File: src/rtl/fifo_pkg.sv
// Shared constants and state encoding for the 32x8 FIFO read/write controllers.
// The pointer width carries one extra wrap bit so that full and empty can be told apart.
package fifo_pkg;

    localparam int unsigned DATA_WIDTH = 8;
    localparam int unsigned ADDR_WIDTH = 5;
    localparam int unsigned DEPTH      = 32;
    localparam int unsigned PTR_WIDTH  = ADDR_WIDTH + 1;

    typedef enum logic [1:0] {
        IDLE  = 2'b00,
        FETCH = 2'b01,
        HOLD  = 2'b10
    } rd_state_e;

endpackage

File: src/rtl/row_decoder_5to32.sv
// Binary row address to one-hot row-select pattern for the FIFO RAM.
// Purely combinational; shared by the read and write controllers.
module row_decoder_5to32 #(
    parameter int unsigned ADDR_WIDTH = fifo_pkg::ADDR_WIDTH,
    parameter int unsigned DEPTH      = fifo_pkg::DEPTH
) (
    input  logic [ADDR_WIDTH-1:0] addr_i,
    output logic [DEPTH-1:0]      onehot_o
);

    always_comb begin
        onehot_o         = '0;
        onehot_o[addr_i] = 1'b1;
    end

endmodule

File: src/rtl/fifo_read_controller.sv
// Read-side controller for the 32x8 FIFO RAM: fetches one row per FETCH cycle into a
// registered output with valid/ready handshake; the write controller has row-line priority.
module fifo_read_controller #(
    parameter int unsigned DATA_WIDTH = fifo_pkg::DATA_WIDTH,
    parameter int unsigned ADDR_WIDTH = fifo_pkg::ADDR_WIDTH,
    parameter int unsigned DEPTH      = fifo_pkg::DEPTH
) (
    input  logic                  Clock,
    input  logic                  Reset,
    input  logic [ADDR_WIDTH:0]   Wr_Ptr,
    input  logic                  Wr_Req,
    output logic                  Wr_Grant,
    input  logic [DATA_WIDTH-1:0] Ram_Data,
    output logic [DEPTH-1:0]      Rd_Row_Select,
    output logic [ADDR_WIDTH:0]   Rd_Ptr,
    output logic                  Empty,
    output logic [ADDR_WIDTH:0]   Occupancy,
    output logic [DATA_WIDTH-1:0] Out_Data,
    output logic                  Out_Valid,
    input  logic                  Out_Ready,
    input  logic                  Flush,
    output logic                  Error
);

    import fifo_pkg::*;

    localparam logic [ADDR_WIDTH:0] PtrOne   = {{ADDR_WIDTH{1'b0}}, 1'b1};
    localparam logic [ADDR_WIDTH:0] DepthPtr = DEPTH[ADDR_WIDTH:0];

    rd_state_e             state_q, state_d;
    logic [ADDR_WIDTH:0]   rd_ptr_q, rd_ptr_d;
    logic [DEPTH-1:0]      row_sel_q, row_sel_d;
    logic [DEPTH-1:0]      row_dec;
    logic [DATA_WIDTH-1:0] out_data_q, out_data_d;
    logic                  out_valid_q, out_valid_d;
    logic                  error_q, error_d;
    logic                  empty;
    logic                  can_fetch;
    logic [ADDR_WIDTH:0]   occupancy;

    row_decoder_5to32 #(
        .ADDR_WIDTH(ADDR_WIDTH),
        .DEPTH     (DEPTH)
    ) u_row_dec (
        .addr_i  (rd_ptr_q[ADDR_WIDTH-1:0]),
        .onehot_o(row_dec)
    );

    assign empty     = (Wr_Ptr == rd_ptr_q);
    assign occupancy = Wr_Ptr - rd_ptr_q;
    // The writer owns the row lines whenever it asks, so a fetch only starts when it is idle.
    assign can_fetch = !empty && !Wr_Req;

    always_comb begin
        state_d     = state_q;
        rd_ptr_d    = rd_ptr_q;
        row_sel_d   = row_sel_q;
        out_data_d  = out_data_q;
        out_valid_d = out_valid_q;
        error_d     = error_q | (occupancy > DepthPtr);

        case (state_q)
            IDLE: begin
                if (can_fetch) begin
                    state_d   = FETCH;
                    row_sel_d = row_dec;
                end
            end
            FETCH: begin
                state_d     = HOLD;
                row_sel_d   = '0;
                out_data_d  = Ram_Data;
                rd_ptr_d    = rd_ptr_q + PtrOne;
                out_valid_d = 1'b1;
            end
            HOLD: begin
                if (Out_Ready) begin
                    out_valid_d = 1'b0;
                    if (can_fetch) begin
                        state_d   = FETCH;
                        row_sel_d = row_dec;
                    end else begin
                        state_d = IDLE;
                    end
                end
            end
            default: begin
                state_d     = IDLE;
                row_sel_d   = '0;
                out_valid_d = 1'b0;
            end
        endcase

        // A flush on the FETCH edge also cancels the capture and the pointer increment.
        if (Flush) begin
            state_d     = IDLE;
            rd_ptr_d    = Wr_Ptr;
            row_sel_d   = '0;
            out_data_d  = out_data_q;
            out_valid_d = 1'b0;
        end
    end

    always_ff @(posedge Clock or posedge Reset) begin
        if (Reset) begin
            state_q     <= IDLE;
            rd_ptr_q    <= '0;
            row_sel_q   <= '0;
            out_data_q  <= '0;
            out_valid_q <= 1'b0;
            error_q     <= 1'b0;
        end else begin
            state_q     <= state_d;
            rd_ptr_q    <= rd_ptr_d;
            row_sel_q   <= row_sel_d;
            out_data_q  <= out_data_d;
            out_valid_q <= out_valid_d;
            error_q     <= error_d;
        end
    end

    assign Wr_Grant      = Wr_Req && (state_q != FETCH);
    assign Rd_Row_Select = row_sel_q;
    assign Rd_Ptr        = rd_ptr_q;
    assign Empty         = empty;
    assign Occupancy     = occupancy;
    assign Out_Data      = out_data_q;
    assign Out_Valid     = out_valid_q;
    assign Error         = error_q;

endmodule

File: config.mk
export PLATFORM = asap7
export DESIGN_NAME = fifo_read_controller
export DESIGN_NICKNAME = d
export VERILOG_FILES = /design/src/rtl/fifo_pkg.sv /design/src/rtl/row_decoder_5to32.sv /design/src/rtl/fifo_read_controller.sv
export SDC_FILE = /design/constraint.sdc
export NUM_CORES = 1
export LEC_CHECK = 0
export ABC_AREA = 1
export CORE_MARGIN = 2
export CORE_UTILIZATION = 60
export CORNER = WC
export DETAILED_ROUTE_END_ITERATION = 6
export DONT_BUFFER_PORTS = 1
export PLACE_DENSITY = 0.78
export SETUP_SLACK_MARGIN = 2.0
export SLEW_MARGIN = 30
export SYNTH_ARGS = -nofsm -noshare
export SYNTH_HDL_FRONTEND = slang
export SYNTH_SLANG_ARGS = --single-unit
File: constraint.sdc
# times in ps, capacitances in fF
create_clock -name Clock -period 742 [get_ports Clock]
set_input_delay 37.1 -clock Clock [delete_from_list [all_inputs] [get_ports Clock]]
set_output_delay 37.1 -clock Clock [all_outputs]
set_load 1 [all_outputs]
==> results.sh, run 1 <==
export IMPL_insertion_delay_ps=89
export IMPL_relSlewSlack=0.473
export IMPL_globalplace_congestion=0.555
export IMPL_dr_pass1_iters=4
export IMPL_max_vdd_ir_drop_mv=0.963
export IMPL_diodes=0
export IMPL_switching_share=0.410
export IMPL_endpoint="Rd_Row_Select[27]"
export IMPL_die_height_um=13.2
export IMPL_p_sw_w=0.0000642
export IMPL_wl_per_cell_um=1.94
export IMPL_wirelength_mm=1.02
export IMPL_synth_seq_cells=50
export IMPL_cts_tree="built"
export IMPL_fp_dieW_um=13.2
export IMPL_numClockSinks=50
export IMPL_yosysUniqueCellTypes=27
export IMPL_outcome="finished clean"
export IMPL_holdCritPathClass="input port to asynchronous set/reset pin"
export IMPL_fmax_mhz=1770
export IMPL_criticalPathCategory="register to register"
export IMPL_synth_area_leaders="DFFASRHQNx1, AOI21x1, NOR2x1"
export IMPL_synth_cell_area_um2=51.1
export IMPL_drc=0
export IMPL_drv_cap=0
export IMPL_avgSynthCellArea_um2=0.138
export IMPL_num_rows=33
export IMPL_wl_m4_um=112
export IMPL_cp_required_ps=803
export IMPL_boundaryPins=75
export IMPL_r2r_start="Rd_Ptr[3]"
export IMPL_area_delta_synth_final_pct=13.8
export IMPL_seq_power_share=0.385
export IMPL_nets=479
export IMPL_clkTransAtPathRegs_ps=78
export IMPL_drtIter0Drc=102
export IMPL_num_vias=3310
export IMPL_cp_max_fo=23
export IMPL_start_kind="register"
export IMPL_first_global_vias=3177
export IMPL_yosysTopAreaCellShare=0.371
export IMPL_cts_max_path_buffers=2
export IMPL_p_comb_frac=0.409
export IMPL_cts_buffers=5
export IMPL_hpwl_um=789
export IMPL_n_fill_cell=439
export IMPL_drive_gt1_frac=0.283
export IMPL_grt_pass1_wl_mm=1.64
export IMPL_hold_viol=0
export IMPL_seq_area_frac_synth=0.371
export IMPL_yosys_area_top_type="DFFASRHQNx1"
export IMPL_wl_m2_um=340
export IMPL_drt_vias_per_instance=6.29
export IMPL_path_delay_family="flip-flops"
export IMPL_m3WireLength_um=525
export IMPL_dp_cells=475
export IMPL_synth_adder_area_share=0.00656
export IMPL_rsz0062_at_grt="no"
export IMPL_dieArea_um2=175
export IMPL_slowest_stage="DFFASRHQNx1"
export IMPL_finalSetupViolations=0
export IMPL_worstPathArrival_ps=624
export IMPL_min_period_over_period=0.760
export IMPL_endpoint_kind="register"
export IMPL_cp_depth=7
export IMPL_worstSetupStartpoint="Rd_Ptr[3]"
export IMPL_cts_setup_buffers=0
export IMPL_initial_core_util=0.629
export IMPL_synth_compound_area_frac=0.216
export IMPL_ant_nets=0
export IMPL_tightest_slew_ps=169
export IMPL_skew_ps=11.7
export IMPL_p_leak_nw=546
export IMPL_syn_inst=371
export IMPL_power_total_w=0.000157
export IMPL_cts_htree_levels=2
export IMPL_synth_simple_area_share=0.251
export IMPL_core_um2=81.3
export IMPL_reg2reg_setup_slack_ps=178
export IMPL_io_buffers=0
export IMPL_p_clk_frac=0.206
export IMPL_cell_internal_pwr_w=0.0000918
export IMPL_cp_cell_sequence="XOR2x2 > NAND2x2 > NOR3x2 > OAI21x1 > BUFx3 > AOI21x1 > NOR2x2"
export IMPL_r2r_end="Rd_Row_Select[27]"
export IMPL_fin_tns_setup_ps=0
export IMPL_clock_root_buffer="BUFx2"
export IMPL_fin_crit_ps=564
export IMPL_max_stage_delay_ps=163
export IMPL_grt_use_total=0.0709
export IMPL_fin_cells=526
export IMPL_powerDensity_nw_per_um2=2690
export IMPL_grt_remaining_overflow=0
export IMPL_finalCoreUtilization=0.716
export IMPL_reg2regPathDepth=7
export IMPL_grt_max_degree=38
export IMPL_synth_xor_area_frac=0.0596
export IMPL_synth_warnings=1
export IMPL_cp_num_buf_inv=1
export IMPL_drv_slew=0
export IMPL_whs_ps=2.52
export IMPL_synth_comb_area_leader="simple AND/OR/NAND/NOR gates"
## worst register-to-register path: cells and delay by family, from the launching register on
| family | cells | stage delay (ps) |
|---|---|---|
| AO/OA/AOI/OAI | 2 | 117 |
| XOR/XNOR | 1 | 78 |
| buffers and inverters | 1 | 99 |
| flip-flops | 1 | 163 |
| AND/OR/NAND/NOR | 3 | 80 |
## registers in the layout, indices dropped and copies added, names as in the netlist
| name | cells |
|---|---|
| Out_Data | 8 |
| Error | 1 |
| Rd_Row_Select | 32 |
| Rd_Ptr | 6 |
| Out_Valid | 1 |
| state_q | 2 |
## cells in the mapped netlist
cell,count
AOI22x1,1
NAND3x1,1
AO21x1,14
NAND2x2,5
OR3x1,11
AO22x1,3
BUFx3,3
INVx1,58
DFFASRHQNx1,50
NOR2x1,50
MAJx2,1
BUFx2,10
AND2x2,5
AO221x1,3
OAI21x1,10
INVx2,3
XOR2x2,13
AOI21x1,66
TIEHIx1,1
BUFx6f,8
OR2x2,3
NOR2x2,30
AND3x1,1
NOR3x2,1
FAx1,1
XNOR2x2,6
NAND2x1,13
## metal layers
layer | vias to the layer above | track usage | part of all wire
M1 | 1274 | - | -
M3 | 183 | 0.153 | 0.51
M6 | 0 | 0 | 0
M4 | 52 | 0.0321 | 0.11
M7 | - | 0 | 0
M5 | 0 | 0.0182 | 0.041
M2 | 1801 | 0.140 | 0.33
## cells by family after synthesis
logic type,after synthesis
other,1
AO/OA/AOI/OAI,97
XOR/XNOR,19
buffers and inverters,82
AND/OR/NAND/NOR,120
flip-flops,50
adder cells (fa/ha/maj),2
## cells in the final DEF, fill, tap and decap left out, drive strengths merged
| cell | n |
|---|---|
| XNOR2 | 6 |
| NAND2 | 18 |
| AO21 | 14 |
| AND2 | 5 |
| NAND3 | 1 |
| OR2 | 3 |
| BUF | 59 |
| NOR3 | 1 |
| AND3 | 1 |
| OR3 | 11 |
| MAJ | 1 |
| AOI22 | 1 |
| NOR2 | 80 |
| INV | 63 |
| FA | 1 |
| XOR2 | 13 |
| AO22 | 3 |
| DFFASRHQN | 50 |
| OAI21 | 10 |
| AO221 | 3 |
| AOI21 | 66 |
| TIEHI | 50 |
## cell type report
class                           instances  area, um^2  share of cell area
Clock buffer                            6       0.569             0.00977
Timing Repair Buffer                   53        4.37              0.0752
Sequential cell                        50        19.0               0.326
Clock inverter                          2       0.190             0.00326
Tie cell                               50        2.19              0.0376
Inverter                               61        2.74              0.0471
Tap cell                               66        1.92              0.0331
Multi-Input combinational cell        238        27.3               0.468
## power by group through the flow
stage / sequential, W / combinational, W / clock [W]
finish: 0.0000603 / 0.0000641 / 0.0000322
global route: 0.0000608 / 0.0000679 / 0.0000344
global placement: 0.0000614 / 0.0000572 / 0
CTS: 0.0000603 / 0.0000643 / 0.0000324
floorplan: 0.0000594 / 0.0000561 / 0
detailed placement: 0.0000617 / 0.0000587 / 0
## through the flow
stage          area (um^2)  worst slack [ps]
3_5_place_dp          54.3               194
6_report              58.2               178
3_3_place_gp          53.5               202
2_1_floorplan         53.3               336
4_1_cts               58.1               182
5_1_grt               58.2               159
## how the worst min path moves through the flow
stage | slack, ps | start | cells past startpoint | to
6_report | 3 | Reset | 4 | Out_Data[3]
5_1_grt | 0.2 | Wr_Req | 3 | Rd_Row_Select[6]
4_1_cts | 0.4 | Wr_Ptr[4] | 4 | Error
3_5_place_dp | 35 | Reset | 1 | Out_Data[3]
3_3_place_gp | 35 | Reset | 1 | Out_Data[1]
2_1_floorplan | 48 | Ram_Data[0] | 1 | Out_Data[0]
## timing repair
action | in CTS | in global routing
hold buffers | 41 | 2
hold endpoints to repair | 31 | 2
gates resized for setup | 0 | 0
Note: power is estimated with default switching activity, not from simulation.
==> run 2, diff against run 1 <==
==> constraint.sdc (replaced) <==
# times in ps, capacitances in fF
create_clock -name Clock -period 520 [get_ports Clock]
set_input_delay 26 -clock Clock [delete_from_list [all_inputs] [get_ports Clock]]
set_output_delay 26 -clock Clock [all_outputs]
set_load 1 [all_outputs]
==> run 2 against run 1 <==
Sequential share of layout area down 0.61 points. Largest power group unchanged. Routed wire length up 4.9%. Clock skew rose by 0.21 ps. Cell count rose by 3.4%. Via count rose by 5.2%. Highest routed layer unchanged. Sequential cell count stayed put. Global-route usage increased by 0.17 points. Register-to-register slack got worse by 130 ps. Die area stayed put. Worst hold slack improved by 4.5 ps.
==> results.sh, run 2 (synthesis results as in run 1) <==
export IMPL_finalSetupViolations=0
export IMPL_drive_gt1_frac=0.310
export IMPL_wl_m4_um=121
export IMPL_io_buffers=0
export IMPL_numClockSinks=50
export IMPL_place_ws_ps=74.9
export IMPL_mostFrequentLayoutCell="BUFx2"
export IMPL_grt_pass1_wl_mm=1.68
export IMPL_die_height_um=13.2
export IMPL_ctsResizeCount=0
export IMPL_top_layer_used="M5"
export IMPL_boundaryPins=75
export IMPL_drc=0
export IMPL_drv_slew=0
export IMPL_drv_cap=0
export IMPL_fin_tns_setup_ps=0
export IMPL_min_period_over_period=0.951
export IMPL_slowest_stage="DFFASRHQNx1"
export IMPL_nets=497
export IMPL_dr_pass1_iters=3
export IMPL_initial_core_util=0.629
export IMPL_fin_area_um2=59.3
export IMPL_cts_htree_levels=2
export IMPL_first_global_vias=3247
export IMPL_powerDensity_nw_per_um2=3820
export IMPL_num_vias=3481
export IMPL_hold_viol=0
export IMPL_whs_ps=7.06
export IMPL_grt_remaining_overflow=0
export IMPL_p_leak_nw=559
export IMPL_core_um2=81.3
export IMPL_holdPathStages=4
export IMPL_fmax_mhz=2020
export IMPL_outcome="finished clean"
export IMPL_power_total_w=0.000226
export IMPL_hpwl_um=786
export IMPL_rsz0062_at_grt="no"
export IMPL_multi_input_area_um2=27.3
export IMPL_ant_nets=0
export IMPL_ff_latch_area_um2=19.0
export IMPL_cp_cell_sequence="BUFx2 > XNOR2x2 > NOR2x1 > AOI21x1 > NAND2x1 > AND2x2"
export IMPL_m3WireLength_um=556
export IMPL_max_vdd_ir_drop_mv=1.68
export IMPL_globalplace_congestion=0.572
export IMPL_finalWorstSetupSlack_ps=25.7
export IMPL_area_delta_synth_final_pct=16.0
export IMPL_criticalPathCategory="register to output pin"
export IMPL_drt_vias_per_instance=6.40
export IMPL_fp_dieW_um=13.2
export IMPL_num_rows=33
export IMPL_grt_use_total=0.0726
export IMPL_holdCritPathClass="input port to register"
export IMPL_wl_m2_um=349
export IMPL_fin_crit_ps=494
export IMPL_reg2regPathDepth=7
export IMPL_insertion_delay_ps=89
export IMPL_cp_max_fo=10
export IMPL_final_cell_mix="BUFx2, AOI21x1, INVx1"
export IMPL_dpl_cell_area_um2=54.2
export IMPL_grt_max_degree=38
export IMPL_wl_per_cell_um=1.97
export IMPL_drtIter0Drc=69
export IMPL_cts_buffers=5
export IMPL_endpoint_kind="output pin"
export IMPL_clock_root_buffer="BUFx2"
export IMPL_n_fill_cell=388
export IMPL_diodes=0
export IMPL_cp_required_ps=494
export IMPL_max_stage_delay_ps=107
export IMPL_skew_ps=11.9
export IMPL_tightest_slew_ps=172
export IMPL_wirelength_mm=1.07
export IMPL_clkTransAtPathRegs_ps=77
export IMPL_relSlewSlack=0.462
export IMPL_largest_reg_flops=32
export IMPL_cts_tree="built"
export IMPL_cts_max_path_buffers=2
export IMPL_start_kind="register"
export IMPL_dieArea_um2=175
export IMPL_worstPathArrival_ps=468
-- run 2: changes by cell type in the layout (fill, tap and decap cells not counted), sizes merged --
cell / before / now
BUF: 59 / 77
-- run 2: report_power, final --
part            total, W  switching [W]  internal, W  leakage (nW)
sequential     0.0000837     0.00000589    0.0000777           108
combinational  0.0000963      0.0000572    0.0000387           440
clock          0.0000462      0.0000300    0.0000162          12.1
-- run 2: metal layers --
metal	track usage	vias up
M6	0	0
M4	0.0334	45
M1	-	1310
M7	0	-
M2	0.146	1921
M5	0.0207	0
M3	0.153	205
-- run 2: path summary, 6_finish.rpt --
path | startpoint | end | slack (ps)
setup / recovery | Rd_Ptr[3] | Occupancy[4] | 26
hold / removal | Ram_Data[5] | Out_Data[5] | 7
setup reg to reg | Rd_Ptr[4] | Rd_Row_Select[27] | 49
hold reg to reg | Error | Error | 104
max in group asynchronous | Reset | Rd_Row_Select[15] | 419
min in group asynchronous | Reset | Rd_Ptr[0] | 21
-- run 2: layout make-up --
type / count / area share
repair buffers: 71 / 0.0922
clock inverters: 2 / 0.00320
inverters: 61 / 0.0465
well taps: 66 / 0.0324
multi-input cells: 238 / 0.460
clock buffers: 6 / 0.00959
flip-flops and latches: 50 / 0.320
tie cells: 50 / 0.0369
-- run 2: stage by stage --
| stage | utilization | cells |
|---|---|---|
| after floorplan | - | 420 |
| after global placement | 0.667 | 477 |
| after detailed placement | 0.667 | 477 |
| after CTS | 0.719 | 533 |
| after global routing | 0.729 | 544 |
| final | 0.729 | 544 |
-- run 2: what timing repair did --
item                                    4_1_cts  5_1_grt
hold buffers                                 47        9
endpoints found under the setup margin        1        1
setup buffers                                 1        2
hold endpoints to repair                     62        8
-- run 2: critical path, delay by kind of cell (launching register included) --
family	cells	cell delay (ps)
AO/OA/AOI/OAI	1	27
XOR/XNOR	1	75
buffers and inverters	1	60
flip-flops	1	107
AND/OR/NAND/NOR	3	108
==> run 3, diff against run 2 <==
--- a/config.mk
+++ b/config.mk
@@ -7,11 +7,11 @@
 export LEC_CHECK = 0
 export ABC_AREA = 1
 export CORE_MARGIN = 2
-export CORE_UTILIZATION = 60
+export CORE_UTILIZATION = 40
 export CORNER = WC
 export DETAILED_ROUTE_END_ITERATION = 6
 export DONT_BUFFER_PORTS = 1
-export PLACE_DENSITY = 0.78
+export PLACE_DENSITY = 0.57
 export SETUP_SLACK_MARGIN = 2.0
 export SLEW_MARGIN = 30
 export SYNTH_ARGS = -nofsm -noshare
==> run 3 against run 2 <==
Global-route usage down 1.3 points. Register-to-register slack better by 20 ps. Non-clock buffer count down 11. Critical path depth up 1. Core utilization down 25 points. Die area up 34%. Sequential cell count unchanged. First-iteration DRC count down 17%. Largest cell class unchanged.
==> results.sh, run 3 (synthesis results as in run 1) <==
export IMPL_final_cell_mix="AOI21x1, INVx1, BUFx2"
export IMPL_fmax_mhz=2040
export IMPL_cp_required_ps=494
export IMPL_dr_pass1_iters=3
export IMPL_min_period_over_period=0.941
export IMPL_mostFrequentLayoutCell="AOI21x1"
export IMPL_skew_ps=6.13
export IMPL_relSlewSlack=0.500
export IMPL_drv_slew=0
export IMPL_start_kind="register"
export IMPL_die_height_um=15.3
export IMPL_endpoint_kind="output pin"
export IMPL_cts_max_path_buffers=2
export IMPL_use_m2=0.127
export IMPL_clock_root_buffer="BUFx4"
export IMPL_num_vias=3350
export IMPL_outcome="finished clean"
export IMPL_cp_max_fo=7
export IMPL_boundaryPins=75
export IMPL_cts_htree_levels=2
export IMPL_num_rows=41
export IMPL_fin_tns_setup_ps=0
export IMPL_reg2regPathDepth=7
export IMPL_numClockSinks=50
export IMPL_tightest_slew_ps=160
export IMPL_diodes=0
export IMPL_finalSetupViolations=0
export IMPL_cts_setup_buffers=0
export IMPL_cts_tree="built"
export IMPL_drive_gt1_frac=0.292
export IMPL_criticalPathCategory="register to output pin"
export IMPL_largest_reg_flops=32
export IMPL_powerDensity_nw_per_um2=3790
export IMPL_m4_usage=0.0333
export IMPL_ant_nets=0
export IMPL_holdPathStages=6
export IMPL_io_buffers=0
export IMPL_grt_max_degree=31
export IMPL_cts_buffers=5
export IMPL_fin_crit_ps=489
export IMPL_clkTransAtPathRegs_ps=40
export IMPL_grt_use_total=0.0599
export IMPL_drtIter0Drc=57
export IMPL_dieArea_um2=234
export IMPL_cp_depth=7
export IMPL_area_delta_synth_final_pct=15.4
export IMPL_place_ws_ps=86.4
export IMPL_p_leak_nw=548
export IMPL_initial_core_util=0.411
export IMPL_wl_m4_um=127
export IMPL_cp_common_cell="NAND2x1"
export IMPL_cp_num_buf_inv=2
export IMPL_fp_dieW_um=15.3
export IMPL_rsz0062_at_grt="no"
export IMPL_cp_cell_sequence="INVx2 > NAND2x1 > FAx1 > INVx1 > AOI21x1 > NAND2x1 > AND2x2"
export IMPL_globalplace_congestion=0.531
export IMPL_path_delay_family="flip-flops"
export IMPL_hold_viol=0
export IMPL_insertion_delay_ps=85
export IMPL_drv_cap=0
export IMPL_reg2reg_setup_slack_ps=69
export IMPL_drc=0
export IMPL_drt_vias_per_instance=6.12
export IMPL_worstPathArrival_ps=463
export IMPL_top_usage_layer="M2"
export IMPL_nets=486
export IMPL_max_vdd_ir_drop_mv=1.77
export IMPL_core_um2=124
export IMPL_wl_m2_um=404
export IMPL_first_global_vias=3183
export IMPL_finalWorstSetupSlack_ps=30.8
export IMPL_grt_pass1_wl_mm=1.75
export IMPL_wl_per_cell_um=2.01
export IMPL_slowest_stage="DFFASRHQNx1"
export IMPL_m3WireLength_um=522
export IMPL_grt_remaining_overflow=0
export IMPL_holdCritPathClass="input port to register"
export IMPL_hpwl_um=840
export IMPL_wirelength_mm=1.10
export IMPL_gr_usage_m3=0.116
export IMPL_max_stage_delay_ps=136
run 3: changes by cell type in the layout (fill, tap and decap cells not counted), sizes merged:
cell / delta
BUF: -11
INV: -2
run 3: worst paths after layout:
path                            from           endpoint
setup / recovery           Rd_Ptr[0]       Occupancy[4]
hold / removal             Wr_Ptr[3]              Error
setup reg to reg           Rd_Ptr[0]   Rd_Row_Select[0]
hold reg to reg                Error              Error
max in group asynchronous      Reset  Rd_Row_Select[25]
min in group asynchronous      Reset   Rd_Row_Select[9]
run 3: metal layers:
layer	up-vias	share of wire
M1	1287	-
M5	0	0.040
M6	0	0
M7	-	0
M2	1848	0.37
M3	167	0.47
M4	48	0.12
run 3: metrics by stage:
step / instances / cell area, um^2 / util / total power [W] / hold slack (ps)
6_report: 547 / 59.0 / 0.474 / 0.000224 / 11.8
5_1_grt: 547 / 59.0 / 0.474 / 0.000235 / 8.64
4_1_cts: 544 / 58.6 / 0.471 / 0.000226 / 7.20
3_5_place_dp: 494 / 54.7 / 0.440 / 0.000172 / 37.0
3_3_place_gp: 494 / 54.7 / 0.440 / 0.000172 / 37.0
2_1_floorplan: 420 / 53.3 / - / 0.000165 / 36.6
run 3: worst reg2reg max path: stages, from the launching register on:
cell and delay [ps]:
DFFASRHQNx1 136, XOR2x2 65, NAND2x2 28, NOR3x2 29
OAI21x1 21, BUFx5 65, AOI21x1 59, NOR2x2 20
run 3: cell type report:
cell class / instances / area [um^2]
Inverter: 61 / 2.76
Tap cell: 82 / 2.39
Fill cell: 675 / 65.3
Multi-Input combinational cell: 238 / 27.3
Sequential cell: 50 / 19.0
Clock buffer: 6 / 0.685
Timing Repair Buffer: 60 / 4.75
Tie cell: 50 / 2.19
run 3: where the power goes:
group	switching (W)	internal [W]	leakage, nW	total (W)
Combinational	0.0000557	0.0000380	429	0.0000942
Sequential	0.00000604	0.0000779	108	0.0000840
Clock	0.0000268	0.0000188	11.6	0.0000456
run 3: repair_timing:
action                                  in CTS  in global routing
endpoints found under the hold margin       47                  3
hold buffers                                44                  1
resized for setup                            0                  1
endpoints found under the setup margin       0                  2
